`src/rtl/sc_pointtype_pkg.sv`:
```
// Shared types for the point-type pattern controller and the shift register it drives.
package sc_pointtype_pkg;

  typedef enum logic [2:0] {
    ST_IDLE  = 3'd0,
    ST_CLEAR = 3'd1,
    ST_LOAD  = 3'd2,
    ST_RUN   = 3'd3,
    ST_SHIFT = 3'd4,
    ST_TRANS = 3'd5,
    ST_DONE  = 3'd6
  } state_t;

  typedef enum logic [1:0] {
    SHIFT_NONE  = 2'b00,
    SHIFT_LEFT  = 2'b01,
    SHIFT_RIGHT = 2'b10
  } shift_t;

  localparam int STEP_W = 8;

  function automatic shift_t shift_code(input logic dir);
    return dir ? SHIFT_RIGHT : SHIFT_LEFT;
  endfunction

endpackage

```
`src/rtl/sc_tick_prescaler.sv`:
```
// Free-running tick divider: counts enabled cycles 0..TICK_DIV-1 and flags the last one.
module sc_tick_prescaler #(
  parameter int TICK_DIV = 2500000
) (
  input  logic clk_sys,
  input  logic rst,
  input  logic enable,
  input  logic restart,
  output logic tick
);

  localparam int CNT_W = (TICK_DIV > 2) ? $clog2(TICK_DIV) : 1;
  localparam logic [CNT_W-1:0] LAST = CNT_W'(TICK_DIV - 1);

  logic [CNT_W-1:0] count;

  assign tick = enable && (count == LAST);

  always_ff @(posedge clk_sys or posedge rst) begin
    if (rst) begin
      count <= '0;
    end else if (restart) begin
      count <= '0;
    end else if (enable) begin
      count <= tick ? '0 : count + CNT_W'(1);
    end
  end

endmodule

```
`src/rtl/sc_pointtype_ctrl.sv`:
```
// Sequencer for the point-type pattern register: clear, load, timed shifts and
// level-up transition loads, all as one-cycle Moore command pulses.
//   state | meaning
//   IDLE  | waiting for a start_InLow falling edge
//   CLEAR | clear_OutLow pulse
//   LOAD  | load0/load1 pulse per latched pattern select
//   RUN   | prescaler running toward the next shift tick
//   SHIFT | one shift command, step counter advances
//   TRANS | transition load of the captured level-up pattern
//   DONE  | done_Out pulse before returning to IDLE
module sc_pointtype_ctrl
  import sc_pointtype_pkg::*;
#(
  parameter int DATAWIDTH   = 8,
  parameter int TICK_DIV    = 2500000,
  parameter int SHIFT_STEPS = 8
) (
  input  logic                 SC_RegPOINTTYPE_CLOCK_50,
  input  logic                 SC_RegPOINTTYPE_RESET_InHigh,
  input  logic                 start_InLow,
  input  logic                 patternsel_In,
  input  logic                 direction_In,
  input  logic                 pause_InLow,
  input  logic                 levelup_In,
  input  logic [DATAWIDTH-1:0] transpattern_InBUS,
  output logic                 clear_OutLow,
  output logic                 load0_OutLow,
  output logic                 load1_OutLow,
  output logic [1:0]           shiftselection_Out,
  output logic                 transition_Out,
  output logic [DATAWIDTH-1:0] transitionDATA_OutBUS,
  output logic                 busy_Out,
  output logic                 done_Out
);

  localparam logic [STEP_W-1:0] LAST_STEP = STEP_W'(SHIFT_STEPS - 1);

  state_t              state;
  state_t              state_nxt;
  logic                start_hist;
  logic                lvl_hist;
  logic                sel_lat;
  logic                dir_lat;
  logic [STEP_W-1:0]   step_cnt;
  logic [DATAWIDTH-1:0] trans_data;
  logic                start_fall;
  logic                lvl_rise;
  logic                presc_en;
  logic                presc_restart;
  logic                tick;

  assign start_fall    = start_hist & ~start_InLow;
  assign lvl_rise      = levelup_In & ~lvl_hist;
  assign presc_en      = (state == ST_RUN) && pause_InLow;
  assign presc_restart = (state != ST_RUN);

  sc_tick_prescaler #(
    .TICK_DIV (TICK_DIV)
  ) u_prescaler (
    .clk_sys (SC_RegPOINTTYPE_CLOCK_50),
    .rst     (SC_RegPOINTTYPE_RESET_InHigh),
    .enable  (presc_en),
    .restart (presc_restart),
    .tick    (tick)
  );

  always_ff @(posedge SC_RegPOINTTYPE_CLOCK_50 or posedge SC_RegPOINTTYPE_RESET_InHigh) begin
    if (SC_RegPOINTTYPE_RESET_InHigh) begin
      start_hist <= 1'b1;
      lvl_hist   <= 1'b0;
    end else begin
      start_hist <= start_InLow;
      lvl_hist   <= levelup_In;
    end
  end

  always_ff @(posedge SC_RegPOINTTYPE_CLOCK_50 or posedge SC_RegPOINTTYPE_RESET_InHigh) begin
    if (SC_RegPOINTTYPE_RESET_InHigh) begin
      state <= ST_IDLE;
    end else begin
      state <= state_nxt;
    end
  end

  // Run options are frozen at the accepted start edge so mid-run input changes are harmless.
  always_ff @(posedge SC_RegPOINTTYPE_CLOCK_50 or posedge SC_RegPOINTTYPE_RESET_InHigh) begin
    if (SC_RegPOINTTYPE_RESET_InHigh) begin
      sel_lat <= 1'b0;
      dir_lat <= 1'b0;
    end else if ((state == ST_IDLE) && start_fall) begin
      sel_lat <= patternsel_In;
      dir_lat <= direction_In;
    end
  end

  always_ff @(posedge SC_RegPOINTTYPE_CLOCK_50 or posedge SC_RegPOINTTYPE_RESET_InHigh) begin
    if (SC_RegPOINTTYPE_RESET_InHigh) begin
      trans_data <= '0;
    end else if ((state == ST_RUN) && lvl_rise) begin
      trans_data <= transpattern_InBUS;
    end
  end

  always_ff @(posedge SC_RegPOINTTYPE_CLOCK_50 or posedge SC_RegPOINTTYPE_RESET_InHigh) begin
    if (SC_RegPOINTTYPE_RESET_InHigh) begin
      step_cnt <= '0;
    end else begin
      unique case (state)
        ST_SHIFT: step_cnt <= step_cnt + STEP_W'(1);
        ST_TRANS,
        ST_IDLE:  step_cnt <= '0;
        default:  step_cnt <= step_cnt;
      endcase
    end
  end

  // A level-up edge outranks a coincident prescaler tick; that tick is simply lost.
  always_comb begin
    state_nxt = state;
    unique case (state)
      ST_IDLE:  if (start_fall) state_nxt = ST_CLEAR;
      ST_CLEAR: state_nxt = ST_LOAD;
      ST_LOAD:  state_nxt = ST_RUN;
      ST_RUN: begin
        if (lvl_rise) begin
          state_nxt = ST_TRANS;
        end else if (tick) begin
          state_nxt = ST_SHIFT;
        end
      end
      ST_SHIFT: state_nxt = (step_cnt == LAST_STEP) ? ST_DONE : ST_RUN;
      ST_TRANS: state_nxt = ST_RUN;
      ST_DONE:  state_nxt = ST_IDLE;
      default:  state_nxt = ST_IDLE;
    endcase
  end

  always_comb begin
    clear_OutLow          = 1'b1;
    load0_OutLow          = 1'b1;
    load1_OutLow          = 1'b1;
    shiftselection_Out    = SHIFT_NONE;
    transition_Out        = 1'b0;
    transitionDATA_OutBUS = '0;
    busy_Out              = (state != ST_IDLE);
    done_Out              = 1'b0;
    unique case (state)
      ST_CLEAR: clear_OutLow = 1'b0;
      ST_LOAD: begin
        load0_OutLow = sel_lat;
        load1_OutLow = ~sel_lat;
      end
      ST_SHIFT: shiftselection_Out = shift_code(dir_lat);
      ST_TRANS: begin
        transition_Out        = 1'b1;
        transitionDATA_OutBUS = trans_data;
      end
      ST_DONE:  done_Out = 1'b1;
      default:  ;
    endcase
  end

endmodule

```
`config.mk`:
```
export PLATFORM = asap7
export DESIGN_NAME = sc_pointtype_ctrl
export DESIGN_NICKNAME = d
export VERILOG_FILES = /design/src/rtl/sc_pointtype_pkg.sv /design/src/rtl/sc_tick_prescaler.sv /design/src/rtl/sc_pointtype_ctrl.sv
export SDC_FILE = /design/constraint.sdc
export NUM_CORES = 1
export LEC_CHECK = 0
export BUFFER_PORTS_ARGS = -buffer_cell BUFx3_ASAP7_75t_R
export CAP_MARGIN = 20
export CORE_ASPECT_RATIO = 1.5
export CORE_MARGIN = 1
export CORE_UTILIZATION = 45
export CORNER = TC
export CTS_CLUSTER_SIZE = 20
export DETAILED_ROUTE_END_ITERATION = 8
export PLACE_DENSITY = 0.7
export RECOVER_POWER = 100
export SETUP_SLACK_MARGIN = 20.0
export SLEW_MARGIN = 30
export SYNTH_ARGS = -nofsm -noshare
export SYNTH_HDL_FRONTEND = slang
export SYNTH_SLANG_ARGS = --single-unit
```
`constraint.sdc`:
```
# times in ps, capacitances in fF
create_clock -name SC_RegPOINTTYPE_CLOCK_50 -period 440 [get_ports SC_RegPOINTTYPE_CLOCK_50]
set_input_delay 22 -clock SC_RegPOINTTYPE_CLOCK_50 [delete_from_list [all_inputs] [get_ports SC_RegPOINTTYPE_CLOCK_50]]
set_output_delay 22 -clock SC_RegPOINTTYPE_CLOCK_50 [all_outputs]
set_load 2 [all_outputs]
```
==> results of run 1 <==
## synthesized netlist by cell type, types with 7 or more instances
library cell and instances:
OR4x1 18, OA211x2 7, AO21x1 15, BUFx2 10, NAND2x1 22, DFFASRHQNx1 45
AND3x1 16, AND2x2 14, OR3x1 18, INVx1 27, NOR2x1 13, OA21x2 16
OR2x2 7
## worst paths after layout
| kind | startpoint | end | cells past startpoint |
|---|---|---|---|
| max | state[1] | u_prescaler.count[5] | 7 |
| min | transpattern_InBUS[1] | trans_data[1] | 3 |
| max reg2reg | state[1] | u_prescaler.count[5] | 7 |
| min reg2reg | step_cnt[4] | step_cnt[4] | 1 |
| max in group asynchronous | SC_RegPOINTTYPE_RESET_InHigh | start_hist | 2 |
| min in group asynchronous | SC_RegPOINTTYPE_RESET_InHigh | step_cnt[3] | 2 |
## state kept, by name (all words and copies together) (netlist names)
name,flops
trans_data,8
lvl_hist,1
start_hist,1
dir_lat,1
state,3
step_cnt,8
sel_lat,1
u_prescaler.count,22
## cell type report
| cell class | count | area (um^2) |
|---|---|---|
| tap | 80 | 2.33 |
| fill | 449 | 34.1 |
| multi-input combinational | 174 | 17.3 |
| tie | 45 | 1.97 |
| timing repair buffer | 54 | 4.10 |
| sequential | 45 | 17.1 |
| inverter | 27 | 1.18 |
| clock buffer | 7 | 0.758 |
## logic make-up after synthesis
family	count (synthesis)	share of synthesized area, %
AO/OA/AOI/OAI	48	13.7
flip-flops	45	46.9
AND/OR/NAND/NOR	116	29.3
buffers and inverters	38	5.49
other	1	0.120
XOR/XNOR	10	4.49
## metrics by stage
step	cell area, um^2	utilization, %
finish	44.7	56.7
global route	44.7	56.7
CTS	44.9	57.0
detailed placement	42.5	54.0
global placement	42.5	54.0
floorplan	38.3	-
## what timing repair did
action / CTS / global route
endpoints found under the hold margin: 13 / 1
hold buffers: 22 / 1
setup buffers: 0 / 0
## worst reg2reg max path: cells and delay by family, from the launching register on
| kind | cells | stage delay (ps) |
|---|---|---|
| and+or+nand+nor | 4 | 127 |
| buffers and inverters | 2 | 86 |
| DFF | 1 | 84 |
| xor gates and xnor gates | 1 | 30 |
## power breakdown
part	internal, mW	switching [mW]	total [mW]
Combinational	0.0739	0.0777	0.152
Sequential	0.113	0.0234	0.136
Clock	0.0305	0.0368	0.0673
Total	0.217	0.138	0.355
## per-layer routing
| layer | share of wire (%) | GRT usage [%] |
|---|---|---|
| M2 | 35 | 12.9 |
| M3 | 53 | 15.1 |
| M4 | 6.8 | 1.82 |
| M5 | 5.0 | 3.26 |
| M6 | 0 | 0 |
| M7 | 0 | 0 |
## cell usage in the layout, fill, tap and decap left out
cell type     n
AOI21x1       1
BUFx4         5
INVx1        27
AO32x1        2
OA21x2       16
OAI21x1       6
NOR2x1       13
BUFx8         1
BUFx3        11
DFFASRHQNx1  45
OA211x2       7
TIEHIx1      45
XNOR2x2       4
AND2x4        1
XNOR2x1       2
OR5x1         4
NAND2x1      22
XOR2x2        4
BUFx2        44
AND3x1       16
OR2x2         7
AO21x1       15
OR4x1        18
AND5x1        2
AND2x2       14
AND4x1        1
AOI211x1      1
OR3x1        18
==> results_dict.tcl, run 1 <==
set metrics [dict create \
    status "complete, but fails checks" \
    violations "max-slew violations" \
    hold_viol 0 \
    p_leak_nw 31.3 \
    finalCritPeriodShare_pct 78.0 \
    clock_sink_count 45 \
    drv_slew 46 \
    placed_cells 402 \
    synth_top_area_cell "DFFASRHQNx1" \
    wl_m4_um 44 \
    fmax_ghz 2.91 \
    cts_buffer_depth 2 \
    cpMostUsedCell "AND2x2" \
    rows 40 \
    ys_types 26 \
    setup_ws_ps 96.9 \
    routed_wl_um 645 \
    finalCriticalPeriod_ps 343 \
    m2Wirelength_um 228 \
    crit_slowest_cell "DFFASRHQNx1" \
    m3RoutedLength_um 340 \
    grt_pass1_vias 2416 \
    remaining_drc_errors 0 \
    crit_family "simple AND/OR/NAND/NOR gates" \
    fp.dieArea_um2 122 \
    total_power_uw 355 \
    htreeDepth 2 \
    r2r_setup_slack_ps 97 \
    core-area_um2 78.7 \
    drive_gt1_share_pct 32.4 \
    finalSetupViolations 0 \
    num_vias 2627 \
    dp_hpwl_um 464 \
    die_h_um 13.0 \
    dr.pass1.iters 4 \
    clk_latency_ps 57 \
    path_max_fanout 19 \
    via_per_inst 6.08 \
    fp.dieW_um 9.34 \
    grt.overflow.total 0 \
    finalNonFillerCells 432 \
    yosysSeqAreaShare_pct 46.9 \
    peakVddDrop_mv 2.30 \
    worstPathArrival_ps 383 \
    timing_worst_slew_pin_value_ps 383 \
    end_kind "register" \
    syn_inst 258 \
    synth_area_um2 36.4 \
    ys.warnings.count 1 \
    clk_pin_slew_ps 25 \
    synth_top_cell_area_share_pct 46.9 \
    synth_seq_cells 45 \
    pre_cts_ws_ps 114 \
    cts_buffers 5 \
    slew_headroom_pct -19.7 \
    worstHoldPathType "input pin to register" \
    ys.flop_type "DFFASRHQNx1" \
    cts_tree "built" \
    cts-root-buf "BUFx4" \
    power_density_nw_per_um2 7940 \
    cp_cell_sequence "INVx1 -> AND3x1 -> BUFx2 -> AND2x2 -> OR4x1 -> XNOR2x2 -> AND2x2" \
    crit_buf_inv 2 \
    num_io_pins 31 \
    port_buffers 30 \
    final_nets 367 \
    ys_top_cells_by_area "DFFASRHQNx1 47%, NAND2x1 5.3%, OR4x1 5.1%" \
    grt_max_degree 46 \
    ant_nets 0 \
    whs_ps 3.11 \
    clock_skew_ps 3.84 \
    grt_pass1_wl_mm 1.06 \
    first_iter_violations 68 \
    rsz0062_at_grt "no" \
    crit_type "register to register" \
    critPathMaxStageDelay_ps 84 \
    avgSynthCellArea_um2 0.141 \
    crit_path_start_kind "register" \
    insertedDiodeCount 0 \
    synth-async-reset-ratio_pct 100 \
    start_util_pct 46.2 \
    cts_resized 0 \
    wl_per_cell_um 1.49 \
    tns_ps 0 \
    synthToLayoutAreaGrowth_pct 22.8 \
    gp_congestion 0.566 \
    track_usage_pct 6.79 \
    drv_cap 0 \
    required_ps 480 \
]
Power figures use the tool's default switching activity.
==> inputs of run 2 (changes only) <==
PLACE_DENSITY = 0.72   (was 0.7)
clock period = 278 ps   (was 440 ps; I/O delays follow)
==> results_dict.tcl, run 2 (synthesized netlist as in run 1, its figures left out) <==
set metrics [dict create \
    critPathMaxStageDelay_ps 65 \
    ant_nets 0 \
    grt_pass1_wl_mm 1.31 \
    power_frac_comb_pct 51.0 \
    core-area_um2 78.7 \
    wl_per_cell_um 1.60 \
    final_cell_mix "67 x BUFx3, 45 x DFFASRHQNx1, 45 x TIEHIx1, 44 x BUFx2, 23 x INVx1" \
    largest_register_ffs 22 \
    m3RoutedLength_um 448 \
    insertedDiodeCount 0 \
    htreeDepth 2 \
    crit_slowest_cell "DFFASRHQNx1" \
    cts_buffers 5 \
    end_kind "register" \
    p_leak_nw 46.1 \
    cp_cell_sequence "OR4x1 -> OR3x1 -> OR4x1 -> BUFx3 -> OR3x1 -> XNOR2x1 -> AND2x2" \
    die_h_um 13.0 \
    dr.pass1.iters 3 \
    num_io_pins 31 \
    timing_worst_slew_pin_value_ps 238 \
    first_iter_violations 62 \
    fmax_ghz 3.30 \
    fillers 400 \
    grt_pass1_vias 2843 \
    finalCritPeriodShare_pct 109 \
    p_sw_share_pct 37.5 \
    clock_skew_ps 4.14 \
    clk_latency_ps 59 \
    status "complete, but fails checks" \
    routed_wl_um 800 \
    clockPowerShare_pct 18.9 \
    grt.overflow.total 0 \
    drv_cap 0 \
    hold_viol 0 \
    worstPathArrival_ps 345 \
    clk_pin_slew_ps 28 \
    path_max_fanout 3 \
    crit_path_start_kind "register" \
    grt_max_degree 28 \
    cts_buffer_depth 2 \
    regMostFlops "u_prescaler.count" \
    drive_gt1_share_pct 45.4 \
    cts_tree "built" \
    rsz0062_at_grt "yes" \
    fp.dieArea_um2 122 \
    crit_type "register to register" \
    total_power_uw 676 \
    violations "negative setup slack" \
    m2Wirelength_um 265 \
    finalSetupViolations 11 \
    reg_top3 "u_prescaler.count x22, step_cnt x8, trans_data x8" \
    power_density_nw_per_um2 13100 \
    remaining_drc_errors 0 \
    wl_m4_um 67 \
    port_buffers 30 \
    slew_headroom_pct 25.8 \
    clock_sink_count 45 \
    cts-root-buf "BUFx4" \
    whs_ps 5.36 \
    via_per_inst 6.04 \
    track_usage_pct 8.38 \
    finalCriticalPeriod_ps 303 \
    top_layer_used "M5" \
    dp_hpwl_um 516 \
    pwr-share-seq_pct 30.1 \
    final_nets 435 \
    peakVddDrop_mv 3.82 \
    gp_congestion 0.558 \
    p_switching_uw 254 \
    required_ps 320 \
    final_common_cell "BUFx3" \
    num_vias 3026 \
    p_int_uw 422 \
    synthToLayoutAreaGrowth_pct 42.3 \
    setup_ws_ps -25.3 \
    start_util_pct 46.2 \
    drv_slew 0 \
    rows 40 \
    fp.dieW_um 9.34 \
    worstHoldPathType "input pin to register" \
]
==> run 2: critical path, delay by kind of cell, from the launching register on <==
family | cells | cell delay (ps)
XOR/XNOR | 1 | 14
buffers and inverters | 1 | 23
flip-flops | 1 | 65
AND/OR/NAND/NOR | 5 | 183
==> run 2: power by group through the flow <==
stage	logic [mW]	clock network (mW)	registers [mW]
after floorplan	0.205	0	0.212
after global placement	0.282	0	0.207
after detailed placement	0.284	0	0.207
after CTS	0.345	0.128	0.204
after global routing	0.359	0.133	0.205
final	0.345	0.128	0.204
==> run 2: metal layers <==
metal	vias to the layer above	global-route usage, %
M7	-	0
M6	0	0
M5	0	2.46
M4	21	2.80
M3	158	19.5
M2	1684	15.8
M1	1163	-
==> run 2: repair_timing <==
action | 4_1_cts | 5_1_grt
gates resized for setup | 16 | 12
cloned | 1 | 0
endpoints found under the setup margin | 26 | 33
hold buffers | 29 | 0
hold endpoints to repair | 41 | 0
setup buffers | 14 | 13
pin swaps | 20 | 34
==> run 2: final timing paths <==
check,end,slack [ps],depth (start not counted),startpoint
worst max-delay path,u_prescaler.count[15],-25,7,u_prescaler.count[0]
worst min-delay path,lvl_hist,5,4,levelup_In
worst max register to register,u_prescaler.count[15],-25,7,u_prescaler.count[0]
worst min register to register,step_cnt[4],67,1,step_cnt[4]
max in group asynchronous,u_prescaler.count[6],108,5,SC_RegPOINTTYPE_RESET_InHigh
min in group asynchronous,step_cnt[1],44,4,SC_RegPOINTTYPE_RESET_InHigh
==> run 2: stage by stage <==
| step | util (%) | area (um^2) | setup TNS [ps] | worst slack, ps | instances |
|---|---|---|---|---|---|
| 4_1_cts | 64.4 | 50.7 | -44.1 | -22.8 | 488 |
| 3_5_place_dp | 58.0 | 45.7 | -56.4 | -17.0 | 436 |
| 3_3_place_gp | 58.0 | 45.7 | -46.1 | -15.0 | 436 |
| 2_1_floorplan | - | 38.4 | -116 | -33.6 | 302 |
| 5_1_grt | 65.8 | 51.8 | -175 | -29.0 | 501 |
| 6_report | 65.8 | 51.8 | -112 | -25.3 | 501 |
==> run 2: area by class of cell <==
| class | instances | area, um^2 | share of cell area, % |
|---|---|---|---|
| tie cells | 45 | 1.97 | 3.80 |
| clock inverters | 1 | 0.102 | 0.197 |
| flip-flops and latches | 45 | 17.1 | 32.9 |
| well taps | 80 | 2.33 | 4.51 |
| inverters | 27 | 1.24 | 2.39 |
| clock buffers | 7 | 0.889 | 1.72 |
| multi-input cells | 175 | 17.7 | 34.1 |
| repair buffers | 121 | 10.5 | 20.3 |
==> inputs of run 3 (changes only) <==
BUFFER_PORTS_ARGS = default   (was -buffer_cell BUFx3_ASAP7_75t_R)
DONT_BUFFER_PORTS = 1   (was default)
PLACE_DENSITY = 0.66   (was 0.72)
clock period = 370 ps   (was 278 ps; I/O delays follow)
==> results_dict.tcl, run 3 (synthesized netlist as in run 1, its figures left out) <==
set metrics [dict create \
    status "finished clean" \
    regMostFlops "u_prescaler.count" \
    crit_slowest_cell "DFFASRHQNx1" \
    grt.overflow.total 0 \
    cts_buffers 5 \
    min_from "pause_InLow" \
    finalSetupViolations 0 \
    cpMostUsedCell "AND2x2" \
    power_density_nw_per_um2 9910 \
    final_cell_mix "45 x DFFASRHQNx1, 45 x TIEHIx1, 45 x BUFx2, 27 x INVx1, 22 x NAND2x1" \
    core-area_um2 78.7 \
    clock_skew_ps 3.82 \
    cts-root-buf "BUFx4" \
    dp_hpwl_um 472 \
    num_io_pins 31 \
    routed_wl_um 687 \
    clock_sink_count 45 \
    fmax_ghz 3.05 \
    drive_gt1_share_pct 31.2 \
    insertedDiodeCount 0 \
    critPathMaxStageDelay_ps 83 \
    synthToLayoutAreaGrowth_pct 21.4 \
    start_util_pct 46.2 \
    reg_top3 "u_prescaler.count x22, step_cnt x8, trans_data x8" \
    fp.dieW_um 9.34 \
    drv_cap 0 \
    peakVddDrop_mv 2.77 \
    required_ps 411 \
    crit_type "register to register" \
    p_leak_nw 30.1 \
    rsz0062_at_grt "no" \
    wl_per_cell_um 1.61 \
    cts_resized 0 \
    finalCriticalPeriod_ps 328 \
    port_buffers 0 \
    timing_worst_slew_pin_value_ps 145 \
    clk_latency_ps 58 \
    crit_path_start_kind "register" \
    worstPathArrival_ps 369 \
    via_per_inst 6.19 \
    final_nets 361 \
    grt_pass1_vias 2525 \
    cts_tree "built" \
    dr.pass1.iters 2 \
    num_vias 2635 \
    htreeDepth 2 \
    fp.dieArea_um2 122 \
    m2Wirelength_um 232 \
    largest_register_ffs 22 \
    end_kind "register" \
    gp_congestion 0.553 \
    m3RoutedLength_um 378 \
    remaining_drc_errors 0 \
    ant_nets 0 \
    finalCritPeriodShare_pct 88.6 \
    cts_buffer_depth 2 \
    first_iter_violations 34 \
    drv_slew 0 \
    critPathLaunch "state[0]" \
    clk_pin_slew_ps 26 \
    hold_viol 0 \
    reg2reg_from "state[0]" \
    setup_ws_ps 42.2 \
    die_h_um 13.0 \
    rows 40 \
    grt_pass1_wl_mm 1.15 \
    cp_cell_sequence "INVx1 -> AND3x1 -> BUFx2 -> AND2x2 -> OR4x1 -> XNOR2x2 -> AND2x2" \
    tns_ps 0 \
    path_max_fanout 19 \
    pre_cts_ws_ps 48.0 \
    wl_m4_um 51 \
    track_usage_pct 7.40 \
    slew_headroom_pct 54.5 \
    grt_max_degree 32 \
    worstHoldPathType "input pin to register" \
]
==> run 3: cell count changes in the layout (fill, tap and decap cells not counted), sizes merged <==
cell,change
BUF,-74
OR3,-1
==> run 3: stage by stage <==
stage | utilization [%] | std cells | instance area, um^2 | hold slack [ps] | total power, mW
floorplan | - | 302 | 38.3 | 8.12 | 0.312
global placement | 51.1 | 376 | 40.3 | 8.30 | 0.329
detailed placement | 51.1 | 376 | 40.3 | 8.27 | 0.330
CTS | 56.1 | 426 | 44.2 | 2.65 | 0.439
global route | 56.1 | 426 | 44.1 | 0.357 | 0.456
finish | 56.1 | 426 | 44.1 | 3.16 | 0.437
==> run 3: routing by layer <==
layer	track usage [%]	vias to the layer above	part of all wire, %
M5	2.70	0	3.6
M2	14.3	1465	34
M6	0	0	0
M7	0	-	0
M4	2.09	24	7.4
M3	16.8	135	55
M1	-	1011	-
==> run 3: critical path: cells and delay by family, from the launching register on <==
family	cells	cell delay [ps]
flip-flops	1	83
XOR/XNOR	1	30
AND/OR/NAND/NOR	4	122
buffers and inverters	2	75
==> run 3: path summary, 6_finish.rpt <==
check | end | slack (ps) | cells past startpoint
min | u_prescaler.count[0] | 3 | 3
max reg2reg | u_prescaler.count[5] | 42 | 7
max in group asynchronous | step_cnt[1] | 309 | 4
min reg2reg | step_cnt[4] | 65 | 1
min in group asynchronous | trans_data[0] | 8 | 4
max | u_prescaler.count[5] | 42 | 7
==> run 3: timing repair <==
action / 4_1_cts / 5_1_grt
hold endpoints to repair: 30 / 0
hold buffers: 43 / 0
setup buffers: 0 / 0
setup endpoints to repair: 0 / 0
==> run 3: cell type report <==
type                       count  area [um^2]
clock buffer                   6        0.714
clock inverter                 1       0.0729
fill                         433         34.6
inverter                      27         1.18
multi-input combinational    174         17.3
sequential                    45         17.1
tap                           80         2.33
tie                           45         1.97
timing repair buffer          48         3.54
==> run 3: report_power, final <==
group,switching (mW),total (mW),internal [mW]
Sequential,0.0241,0.158,0.134
Combinational,0.101,0.197,0.0957
Clock,0.0457,0.0827,0.0370
